`config.mk`:
```
export PLATFORM = asap7
export DESIGN_NAME = multicycle_ctrl
export DESIGN_NICKNAME = d
export VERILOG_FILES = /design/src/rtl/multicycle_ctrl.sv
export SDC_FILE = /design/constraint.sdc
export NUM_CORES = 1
export LEC_CHECK = 0
export ABC_AREA = 1
export BUFFER_PORTS_ARGS = -buffer_cell BUFx2_ASAP7_75t_R
export CAP_MARGIN = 10
export CELL_PAD_IN_SITES_DETAIL_PLACEMENT = 1
export CELL_PAD_IN_SITES_GLOBAL_PLACEMENT = 1
export CORE_UTILIZATION = 30
export CORNER = WC
export CTS_CLUSTER_SIZE = 40
export DETAILED_ROUTE_END_ITERATION = 7
export GPL_ROUTABILITY_DRIVEN = 0
export GPL_TIMING_DRIVEN = 1
export MAX_ROUTING_LAYER = M5
export PLACE_DENSITY_LB_ADDON = 0.1
export SKIP_LAST_GASP = 1
export SLEW_MARGIN = 20
export SYNTH_ARGS = -nofsm -noshare
export SYNTH_HDL_FRONTEND = slang
export SYNTH_SLANG_ARGS = --single-unit
```
`constraint.sdc`:
```
# times in ps, capacitances in fF
create_clock -name clk -period 690 [get_ports clk]
set_clock_uncertainty 5 [all_clocks]
set_input_delay 34.5 -clock clk [delete_from_list [all_inputs] [get_ports clk]]
set_output_delay 34.5 -clock clk [all_outputs]
set_load 10 [all_outputs]
```
`src/rtl/multicycle_ctrl.sv`:
```
// Main control FSM for the multicycle LEGv8 core: one step per clock, memory handshake on fetch/load/store.
// Build option: define ILLEGAL_TRAP_EN to trap unknown opcodes (TRAP state + sticky illegal_op).
//
// state  | meaning
// FETCH  | read instruction at PC, PC+4 -> PC on ack
// DECODE | branch target -> ALUOut, dispatch on opcode
// EXEC_R | R-type ALU operation
// R_WB   | write ALUOut to Rd
// ADDR   | effective address A + sext imm
// MEM_LD | data read, wait for ack
// LD_WB  | write MDR to Rt
// MEM_ST | data write, wait for ack
// CBZ_EX | compare Rt with zero, conditional PC write
// B_EX   | unconditional PC write from ALUOut
// TRAP   | unknown opcode, held until reset
module multicycle_ctrl #(
    parameter int OPC_W   = 11,
    parameter int STATE_W = 4
) (
    input  logic               clk,
    input  logic               rst,
    input  logic [OPC_W-1:0]   opcode,
    input  logic               zero,
    input  logic               mem_ack,
    output logic               mem_req,
    output logic               mem_we,
    output logic               iord,
    output logic               ir_write,
    output logic               pc_write,
    output logic               pc_write_cond,
    output logic               pc_src,
    output logic               alu_src_a,
    output logic [1:0]         alu_src_b,
    output logic [1:0]         alu_op,
    output logic               reg2loc,
    output logic               reg_write,
    output logic               mem_to_reg,
    output logic               illegal_op,
    output logic [STATE_W-1:0] dbg_state
);

    typedef enum logic [3:0] {
        S_FETCH  = 4'd0,
        S_DECODE = 4'd1,
        S_EXEC_R = 4'd2,
        S_R_WB   = 4'd3,
        S_ADDR   = 4'd4,
        S_MEM_LD = 4'd5,
        S_LD_WB  = 4'd6,
        S_MEM_ST = 4'd7,
        S_CBZ_EX = 4'd8,
        S_B_EX   = 4'd9,
        S_TRAP   = 4'd15
    } state_t;

    state_t state_q, state_d;

    // The branch condition is evaluated in the datapath (pc_write_cond & zero).
    logic unused_zero;
    assign unused_zero = zero;

    always_ff @(posedge clk) begin
        if (rst) state_q <= S_FETCH;
        else     state_q <= state_d;
    end

    always_comb begin
        state_d       = state_q;
        mem_req       = 1'b0;
        mem_we        = 1'b0;
        iord          = 1'b0;
        ir_write      = 1'b0;
        pc_write      = 1'b0;
        pc_write_cond = 1'b0;
        pc_src        = 1'b0;
        alu_src_a     = 1'b0;
        alu_src_b     = 2'b00;
        alu_op        = 2'b00;
        reg2loc       = 1'b0;
        reg_write     = 1'b0;
        mem_to_reg    = 1'b0;
        unique case (state_q)
            S_FETCH: begin
                mem_req   = 1'b1;
                alu_src_b = 2'b01;
                if (mem_ack) begin
                    ir_write = 1'b1;
                    pc_write = 1'b1;
                    state_d  = S_DECODE;
                end
            end
            S_DECODE: begin
                alu_src_b = 2'b11;
                casez (opcode)
                    11'b10001011000, 11'b11001011000,
                    11'b10001010000, 11'b10101010000: state_d = S_EXEC_R;
                    11'b11111000010:                  state_d = S_ADDR;
                    11'b11111000000: begin
                        reg2loc = 1'b1;
                        state_d = S_ADDR;
                    end
                    11'b10110100???: begin
                        reg2loc = 1'b1;
                        state_d = S_CBZ_EX;
                    end
                    11'b000101?????:                  state_d = S_B_EX;
`ifdef ILLEGAL_TRAP_EN
                    default:                          state_d = S_TRAP;
`else
                    default:                          state_d = S_FETCH;
`endif
                endcase
            end
            S_EXEC_R: begin
                alu_src_a = 1'b1;
                alu_op    = 2'b10;
                state_d   = S_R_WB;
            end
            S_R_WB: begin
                reg_write = 1'b1;
                state_d   = S_FETCH;
            end
            S_ADDR: begin
                alu_src_a = 1'b1;
                alu_src_b = 2'b10;
                if (opcode == 11'b11111000010)      state_d = S_MEM_LD;
                else if (opcode == 11'b11111000000) state_d = S_MEM_ST;
                else                                state_d = S_FETCH;
            end
            S_MEM_LD: begin
                mem_req = 1'b1;
                iord    = 1'b1;
                if (mem_ack) state_d = S_LD_WB;
            end
            S_LD_WB: begin
                reg_write  = 1'b1;
                mem_to_reg = 1'b1;
                state_d    = S_FETCH;
            end
            S_MEM_ST: begin
                mem_req = 1'b1;
                mem_we  = 1'b1;
                iord    = 1'b1;
                if (mem_ack) state_d = S_FETCH;
            end
            S_CBZ_EX: begin
                alu_src_a     = 1'b1;
                alu_op        = 2'b01;
                pc_write_cond = 1'b1;
                pc_src        = 1'b1;
                state_d       = S_FETCH;
            end
            S_B_EX: begin
                pc_write = 1'b1;
                pc_src   = 1'b1;
                state_d  = S_FETCH;
            end
            S_TRAP:  state_d = S_TRAP;
            default: state_d = S_FETCH;
        endcase
        // Reset is synchronous for state but must silence every strobe immediately.
        if (rst) begin
            mem_req       = 1'b0;
            mem_we        = 1'b0;
            iord          = 1'b0;
            ir_write      = 1'b0;
            pc_write      = 1'b0;
            pc_write_cond = 1'b0;
            pc_src        = 1'b0;
            alu_src_a     = 1'b0;
            alu_src_b     = 2'b00;
            alu_op        = 2'b00;
            reg2loc       = 1'b0;
            reg_write     = 1'b0;
            mem_to_reg    = 1'b0;
        end
    end

    assign dbg_state = rst ? '0 : STATE_W'(state_q);

`ifdef ILLEGAL_TRAP_EN
    logic illegal_q;

    always_ff @(posedge clk) begin
        if (rst)                  illegal_q <= 1'b0;
        else if (state_d == S_TRAP) illegal_q <= 1'b1;
    end

    assign illegal_op = illegal_q & ~rst;
`else
    assign illegal_op = 1'b0;
`endif

endmodule
```
==> out/results.ini, run 1 <==
[run_status]
outcome=finished, final reports clean

[timing]
max_freq_mhz=2070
relSlewSlack=0.552
fin_tns_setup_ps=0
setup_viol=0
hold_ws_ps=21.9
rsz0062_at_grt=false
post-route-period-util=0.701
slew_violations=0
final-hold-violation-count=0
post-route-min-period_ps=484
tightestPinTransition_ps=143

[die]
start_util=0.316
fp.coreArea_sq_um=33.4
num_io_pins=35
dieHeight_um=7.93
rows=21
die_w_um=7.93
dieArea_sq_um=62.8

[worst_setup_path]
r2r_cells=6
cp-end-kind=output pin
critPathRequiredTime_ps=651
path_max_fanout=7
crit_path_cell_trace=INVx3 -> NAND2x1 -> NOR2x1 -> AND2x2 -> AND2x2 -> BUFx2
critPathKind=flop to output pin
critical_path.top_delay_family=simple AND/OR/NAND/NOR gates
critPathMaxStageDelay_ps=131
crit_cells=6
crit_path_top_delay_cell=DFFHQNx1
crit_buf_inv=2
cpMostUsedCell=AND2x2
arrival_ps=444
cp-start-kind=flop

[layout]
post_route_cells_drive_above_1_share=0.400
final_cell_area_sq_um=13.4
nets=147
fillers=256
final_cell_mix=BUFx2, NOR2x1, INVx1
n_antenna_cell=0
largest_reg_flops=4
area_growth_pct=26.7
post-route-util=0.400
largestRegisters=state_q: 4 flops
final_common_cell=BUFx2
largest-register=state_q

[clock_network]
clk_pin_slew_worst_paths_ps=14
cts_root_buf=BUFx2
postCtsHoldBufs=0
cts.sinks=4
htreeDepth=1
ctsResizeCount=0
clock_latency_ps=49
cts_tree=done
ctsLongestPathBuffers=2
cts_inserted_buffers=3
cts_setup_buffers=0

[placed_design]
port-buffer-count=32
dpl_cell_area_sq_um=13.1
dpl.hpwl_um=202

[logic_synthesis]
ys_ff_latch=4
synth_xor_area_frac=0
synth.avg_cell_area_sq_um=0.101
yosys_warnings=1
synthCells=104
syn_nets=119
synth_fa_ha_area_frac=0
synth_comb_area_leader=simple AND/OR/NAND/NOR gates
synth_seq_area_share=0.111
synth_area_leaders=NOR2x1, DFFHQNx1, AND2x2
yosysTopAreaCellShare=0.216
synth_area_sq_um=10.5
synth_compound_area_frac=0.176
synth_top_cell_by_area=NOR2x1
synthSimpleGateAreaFrac=0.556
yosys.cell_types.count=25

[route]
post_drt_wl_per_cell_um=1.29
first_pass_iters=2
drt_iter0_markers=27
vias_per_cell=5.00
postRouteAntennaNets=0
wl_m3_um=96
num_vias=860
wl_m2_um=93
wl_m4_um=14
wirelength_um=222
drc_errors=0

[min_path]
worst_hold_path.num_cells=2
min-delay-path-class=primary input to flop

[power]
design_power_total_mw=0.0485
ir_drop_mv=1.70
leakagePower_nw=160
p_per_area_nw_per_um2=3630

[grt]
grt_pass1_vias=925
grt_max_degree=10
gr-usage-all-layers=0.0636
grt_pass1_wl_um=382
grt_overflow=0

[job]
drv_cap=0

## power by group
group          total (mW)  internal, mW  switching [mW]
clock network     0.00534       0.00340         0.00195
registers          0.0103       0.00723         0.00310
logic              0.0328        0.0103          0.0223
total              0.0485        0.0210          0.0274
## area by class of cell
type / instances / area, sq um / share of cell area
Multi-Input combinational cell: 76 / 7.71 / 0.578
Timing Repair Buffer: 32 / 2.33 / 0.175
Tap cell: 42 / 1.22 / 0.0917
Sequential cell: 4 / 1.17 / 0.0873
Clock buffer: 3 / 0.219 / 0.0164
Inverter: 14 / 0.656 / 0.0491
Tie cell: 1 / 0.0437 / 0.00328
## routing by layer
metal  share of wire  track usage  vias to the layer above
M2              0.42        0.105                      422
M3              0.43       0.0914                       45
M7                 0            -                        -
M1                 -            -                      375
M6                 0            -                        0
M4             0.063       0.0131                       18
M5             0.077       0.0300                        0
## synthesized netlist by cell type
| cell type | count |
|---|---|
| NOR2x1 | 26 |
| INVx1 | 12 |
| AND2x2 | 9 |
| AND3x1 | 6 |
| AOI21x1 | 6 |
| NAND2x1 | 6 |
| AO21x1 | 4 |
| BUFx2 | 4 |
| DFFHQNx1 | 4 |
| NAND3x1 | 4 |
| BUFx6f | 3 |
| NOR3x1 | 3 |
| BUFx4f | 2 |
| NAND2x2 | 2 |
| OA21x2 | 2 |
| OAI21x1 | 2 |
| AND4x1 | 1 |
| AO21x2 | 1 |
| AO32x1 | 1 |
| AOI22x1 | 1 |
| INVx2 | 1 |
| INVx3 | 1 |
| NOR2x2 | 1 |
| OR3x1 | 1 |
| TIELOx1 | 1 |
## kinds of logic after synthesis
| logic type | after synthesis |
|---|---|
| buf+inv | 23 |
| flops | 4 |
| simple gates | 59 |
| other cells | 1 |
| compound gates | 17 |
## per-stage QoR
step,worst slack [ps],instances
2_1_floorplan,180,104
5_1_grt,183,172
3_3_place_gp,257,169
4_1_cts,201,172
3_5_place_dp,256,169
6_report,206,172
## worst paths after layout
check	start	slack, ps	end
worst min-delay path	rst	22	state_q[3]
worst min register to register	state_q[1]	153	state_q[1]
worst max register to register	state_q[3]	313	state_q[2]
worst max-delay path	state_q[0]	206	reg2loc
Note: power is estimated with default switching activity, not from simulation.
==> inputs of run 2 (changes only) <==
==> constraint.sdc (replaced) <==
# times in ps, capacitances in fF
create_clock -name clk -period 430 [get_ports clk]
set_clock_uncertainty 5 [all_clocks]
set_input_delay 21.5 -clock clk [delete_from_list [all_inputs] [get_ports clk]]
set_output_delay 21.5 -clock clk [all_outputs]
set_load 10 [all_outputs]
==> out/results.ini, run 2 (same netlist as run 1, synthesis figures left out) <==
[run_status]
outcome=finished, final reports clean

[layout]
post_route_cells_drive_above_1_share=0.441  ; +0.0412
area_growth_pct=32.1
final_cell_mix=BUFx2, NOR2x1, INVx1
nets=153  ; +4.1%
fin_cells=178  ; +3.5%
n_antenna_cell=0  ; unchanged
largestRegisters=state_q: 4 flops
largest_reg_flops=4  ; unchanged
final_common_cell=BUFx2
largest-register=state_q

[timing]
relSlewSlack=0.703  ; +0.151
max_freq_mhz=2400
rsz0062_at_grt=false
setup_viol=0  ; unchanged
post-route-period-util=0.967
final-hold-violation-count=0  ; unchanged
slew_violations=0  ; unchanged
fin_tns_setup_ps=0  ; unchanged
post-route-min-period_ps=416
tightestPinTransition_ps=95.0  ; -48.3 ps

[die]
start_util=0.316  ; unchanged
fp.coreArea_sq_um=33.4  ; unchanged
rows=21  ; unchanged
dieHeight_um=7.93  ; unchanged
die_w_um=7.93  ; unchanged
num_io_pins=35  ; unchanged
dieArea_sq_um=62.8  ; unchanged

[route]
num_vias=902  ; +4.9%
drc_errors=0  ; unchanged
drt_iter0_markers=10  ; -63%
postRouteAntennaNets=0  ; unchanged
first_pass_iters=2  ; unchanged
post_drt_wl_per_cell_um=1.31  ; +1.4%
vias_per_cell=5.07  ; +1.3%
wirelength_um=233  ; +5.0%

[clock_network]
cts_setup_buffers=0  ; unchanged
htreeDepth=1  ; unchanged
ctsLongestPathBuffers=2  ; unchanged
cts_inserted_buffers=3  ; unchanged
cts_tree=done
clk_pin_slew_worst_paths_ps=15  ; about the same
clock_latency_ps=50  ; about the same
postCtsHoldBufs=0  ; unchanged
cts.sinks=4  ; unchanged
ctsResizeCount=0  ; unchanged
cts_root_buf=BUFx2

[worst_setup_path]
r2r_cells=6  ; unchanged
arrival_ps=390  ; -55 ps
critPathRequiredTime_ps=404  ; -247 ps
crit_path_cell_trace=NAND2x2 -> NOR2x1 -> AND2x2 -> AND2x2 -> BUFx2
crit_path_top_delay_cell=DFFHQNx1
cp-end-kind=output pin
critPathKind=flop to output pin
cpMostUsedCell=AND2x2
path_max_fanout=6  ; -1
critPathMaxStageDelay_ps=109  ; -22 ps
cp-start-kind=flop

[min_path]
worst_hold_path.num_cells=2  ; unchanged
min-delay-path-class=primary input to flop

[power]
design_power_total_mw=0.0803  ; +66%
p_per_area_nw_per_um2=5770  ; +59%
leakagePower_nw=172  ; +7.8%
ir_drop_mv=2.50  ; +47%

[grt]
grt_pass1_vias=910  ; -1.6%
grt_max_degree=10  ; unchanged
grt_overflow=0  ; unchanged
gr-usage-all-layers=0.0648  ; +0.00126
grt_pass1_wl_um=388  ; +1.6%

[placed_design]
dpl.cell_count=174  ; +3.0%
dpl.hpwl_um=217  ; +7.3%
port-buffer-count=32  ; unchanged

[job]
drv_cap=0  ; unchanged

run 2: final timing paths:
kind	startpoint	to	slack, ps
worst min register to register	state_q[0]	state_q[0]	158
worst max-delay path	state_q[2]	reg2loc	14
worst max register to register	state_q[0]	state_q[2]	66
worst min-delay path	rst	state_q[3]	13
run 2: layout make-up:
class | count | area (sq um)
inverter | 14 | 0.656
tap | 42 | 1.22
timing repair buffer | 38 | 2.77
fill | 258 | 19.4
multi-input combinational | 76 | 7.84
clock buffer | 3 | 0.219
tie | 1 | 0.0437
sequential | 4 | 1.17
run 2: worst max-delay path, delay by kind of cell, from the launching register on:
kind / cells / cell delay [ps]
and+or+nand+nor: 4 / 175
DFF: 1 / 109
buffers and inverters: 1 / 53
run 2: through the flow:
| stage | area, sq um | setup slack (ps) | utilization | hold slack [ps] |
|---|---|---|---|---|
| after floorplan | 10.7 | 3.95 | - | 41.9 |
| after global placement | 13.6 | 58.9 | 0.408 | 66.3 |
| after detailed placement | 13.6 | 57.4 | 0.408 | 67.1 |
| after CTS | 13.9 | 2.71 | 0.415 | 12.1 |
| after global routing | 13.9 | 0.998 | 0.417 | 14.1 |
| final | 13.9 | 14.0 | 0.417 | 12.9 |
run 2: power by group:
| group | switching (mW) | total [mW] | leakage (nW) | internal, mW |
|---|---|---|---|---|
| Clock | 0.00325 | 0.00870 | 2.83 | 0.00545 |
| Combinational | 0.0386 | 0.0569 | 158 | 0.0182 |
| Sequential | 0.00310 | 0.0147 | 10.9 | 0.0116 |
| Total | 0.0449 | 0.0803 | 172 | 0.0353 |
run 2: layer usage:
layer  track usage  vias up  routed length [um]
M1               -      387                   -
M2          0.0963      450                  88
M3          0.0983       45                 109
M4          0.0179       20                  17
M5          0.0314        0                  18
M6               -        0                   0
M7               -        -                   0
==> inputs of run 3 (changes only) <==
--- a/config.mk
+++ b/config.mk
@@ -10,7 +10,8 @@
 export CAP_MARGIN = 10
 export CELL_PAD_IN_SITES_DETAIL_PLACEMENT = 1
 export CELL_PAD_IN_SITES_GLOBAL_PLACEMENT = 1
-export CORE_UTILIZATION = 30
+export CORE_MARGIN = 2.5
+export CORE_UTILIZATION = 31
 export CORNER = WC
 export CTS_CLUSTER_SIZE = 40
 export DETAILED_ROUTE_END_ITERATION = 7
@@ -18,6 +19,7 @@
 export GPL_TIMING_DRIVEN = 1
 export MAX_ROUTING_LAYER = M5
 export PLACE_DENSITY_LB_ADDON = 0.1
+export REMOVE_ABC_BUFFERS = 1
 export SKIP_LAST_GASP = 1
 export SLEW_MARGIN = 20
 export SYNTH_ARGS = -nofsm -noshare
==> out/results.ini, run 3 (same netlist as run 1, synthesis figures left out) <==
[clock_network]
clock_latency_ps=50  ; about the same
cts.sinks=4  ; unchanged
cts_root_buf=BUFx2
cts_inserted_buffers=3  ; unchanged
ctsLongestPathBuffers=2  ; unchanged
clk_pin_slew_worst_paths_ps=15  ; about the same
htreeDepth=1  ; unchanged
postCtsHoldBufs=0  ; unchanged
cts_tree=done

[power]
p_per_area_nw_per_um2=5900  ; +2.2%
leakagePower_nw=174  ; +1.3%
design_power_total_mw=0.0829  ; +3.2%
ir_drop_mv=3.37  ; +35%

[timing]
max_freq_mhz=2420  ; +0.69%
setup_viol=0  ; unchanged
relSlewSlack=0.739  ; +0.0362
fin_tns_setup_ps=0  ; unchanged
final-hold-violation-count=0  ; unchanged
rsz0062_at_grt=false
post-route-min-period_ps=413  ; -2.84 ps
post-route-period-util=0.961  ; -0.00660
tightestPinTransition_ps=83.4  ; -11.6 ps
slew_violations=0  ; unchanged

[route]
wirelength_um=292  ; +25%
first_pass_iters=3  ; +1
wl_m3_um=126  ; +16%
drc_errors=0  ; unchanged
vias_per_cell=5.08  ; +0.20%
wl_m2_um=128  ; +45%
wl_m4_um=16  ; -5.9%
num_vias=914  ; +1.3%
drt_iter0_markers=2  ; -8
post_drt_wl_per_cell_um=1.62  ; +24%
postRouteAntennaNets=0  ; unchanged

[worst_setup_path]
cpMostUsedCell=AND2x2
path_max_fanout=6  ; unchanged
critical_path.top_delay_family=simple AND/OR/NAND/NOR gates
critPathRequiredTime_ps=404  ; about the same
critPathKind=flop to output pin
crit_buf_inv=2  ; +1
cp-end-kind=output pin
crit_path_top_delay_cell=DFFHQNx2
cp-start-kind=flop
crit_path_cell_trace=INVx3 -> NAND2x1 -> NOR2x1 -> AND2x2 -> AND2x2 -> BUFx2
critPathMaxStageDelay_ps=121  ; +12 ps
arrival_ps=387  ; -3 ps

[layout]
post-route-util=0.450  ; +0.0333
largest_reg_flops=4  ; unchanged
multi_input_area_sq_um=7.71  ; -1.7%
n_antenna_cell=0  ; unchanged
layout.area.seq_sq_um=1.20  ; +2.5%
final_common_cell=BUFx2
largest-register=state_q
post_route_cells_drive_above_1_share=0.457  ; +0.0160
final_cell_mix=BUFx2, NOR2x1, INVx1
final_cell_area_sq_um=14.1  ; +0.94%
area_growth_pct=33.3
fillers=261  ; +1.2%
nets=157  ; +2.6%
largestRegisters=state_q: 4 flops

[grt]
grt_overflow=0  ; unchanged
gr-usage-m4=0.0130  ; -0.00495
gr-usage-all-layers=0.0386  ; -0.0262
grt_max_degree=10  ; unchanged
grt_pass1_vias=953  ; +4.7%
use_m3=0.0522  ; -0.0461
grt_pass1_wl_um=455  ; +17%
busiest_layer=M2
use_m2=0.0667  ; -0.0297

[min_path]
min-delay-path-class=primary input to flop

[job]
drv_cap=0  ; unchanged

[die]
fp.coreArea_sq_um=31.2  ; -6.5%
dieArea_sq_um=117  ; +87%
num_io_pins=35  ; unchanged
dieHeight_um=10.8  ; +37%
die_w_um=10.8  ; +37%
start_util=0.338  ; +0.0220
rows=20  ; -4.8%

[placed_design]
dpl.hpwl_um=262  ; +21%
dpl_cell_area_sq_um=13.4  ; -1.4%
port-buffer-count=32  ; unchanged

[run_status]
outcome=finished, final reports clean

[run 3: worst paths after layout]
kind / startpoint / endpoint / slack [ps] / cells past startpoint
worst max-delay path: state_q[0] / reg2loc / 17 / 6
worst min-delay path: rst / state_q[3] / 9 / 2
worst max register to register: state_q[0] / state_q[0] / 64 / 7
worst min register to register: state_q[0] / state_q[2] / 163 / 3
[run 3: stage by stage]
step	setup slack, ps	hold WS (ps)	cells
floorplan	-63.1	7.82	95
finish	16.8	8.51	180
detailed placement	45.8	63.8	172
global placement	46.3	64.9	172
CTS	0.844	8.80	175
global route	2.10	8.25	180
[run 3: worst register-to-register path, stage delays in order, from the launching register on]
cell      delay (ps)
DFFHQNx2         121
INVx3             23
NAND2x1           22
NOR2x1            44
BUFx2             46
AND3x1            46
NOR2x1            21
AOI21x1           20
[run 3: final cells by class]
class                      count  area share
inverter                      14      0.0467
timing repair buffer          42       0.218
tie                            1     0.00311
sequential                     4      0.0851
multi-input combinational     76       0.549
tap                           40      0.0830
clock buffer                   3      0.0156
[run 3: report_power, final]
part | internal (mW) | switching (mW) | leakage (nW)
Sequential | 0.0119 | 0.00360 | 12.0
Combinational | 0.0199 | 0.0384 | 159
Clock | 0.00546 | 0.00350 | 2.83
[run 3: routing by layer]
| metal | vias up | share of wire |
|---|---|---|
| M1 | 395 | - |
| M2 | 456 | 0.44 |
| M3 | 43 | 0.43 |
| M4 | 20 | 0.055 |
| M5 | 0 | 0.068 |
| M6 | 0 | 0 |
| M7 | - | 0 |
[run 3: what timing repair did]
| item | in CTS | in global routing |
|---|---|---|
| pin swaps | 1 | 1 |
| gates cloned | 0 | 0 |
| resized for setup | 2 | 0 |
| hold endpoints to repair | 0 | 0 |
| setup buffers | 0 | 5 |
| endpoints found under the setup margin | 1 | 1 |
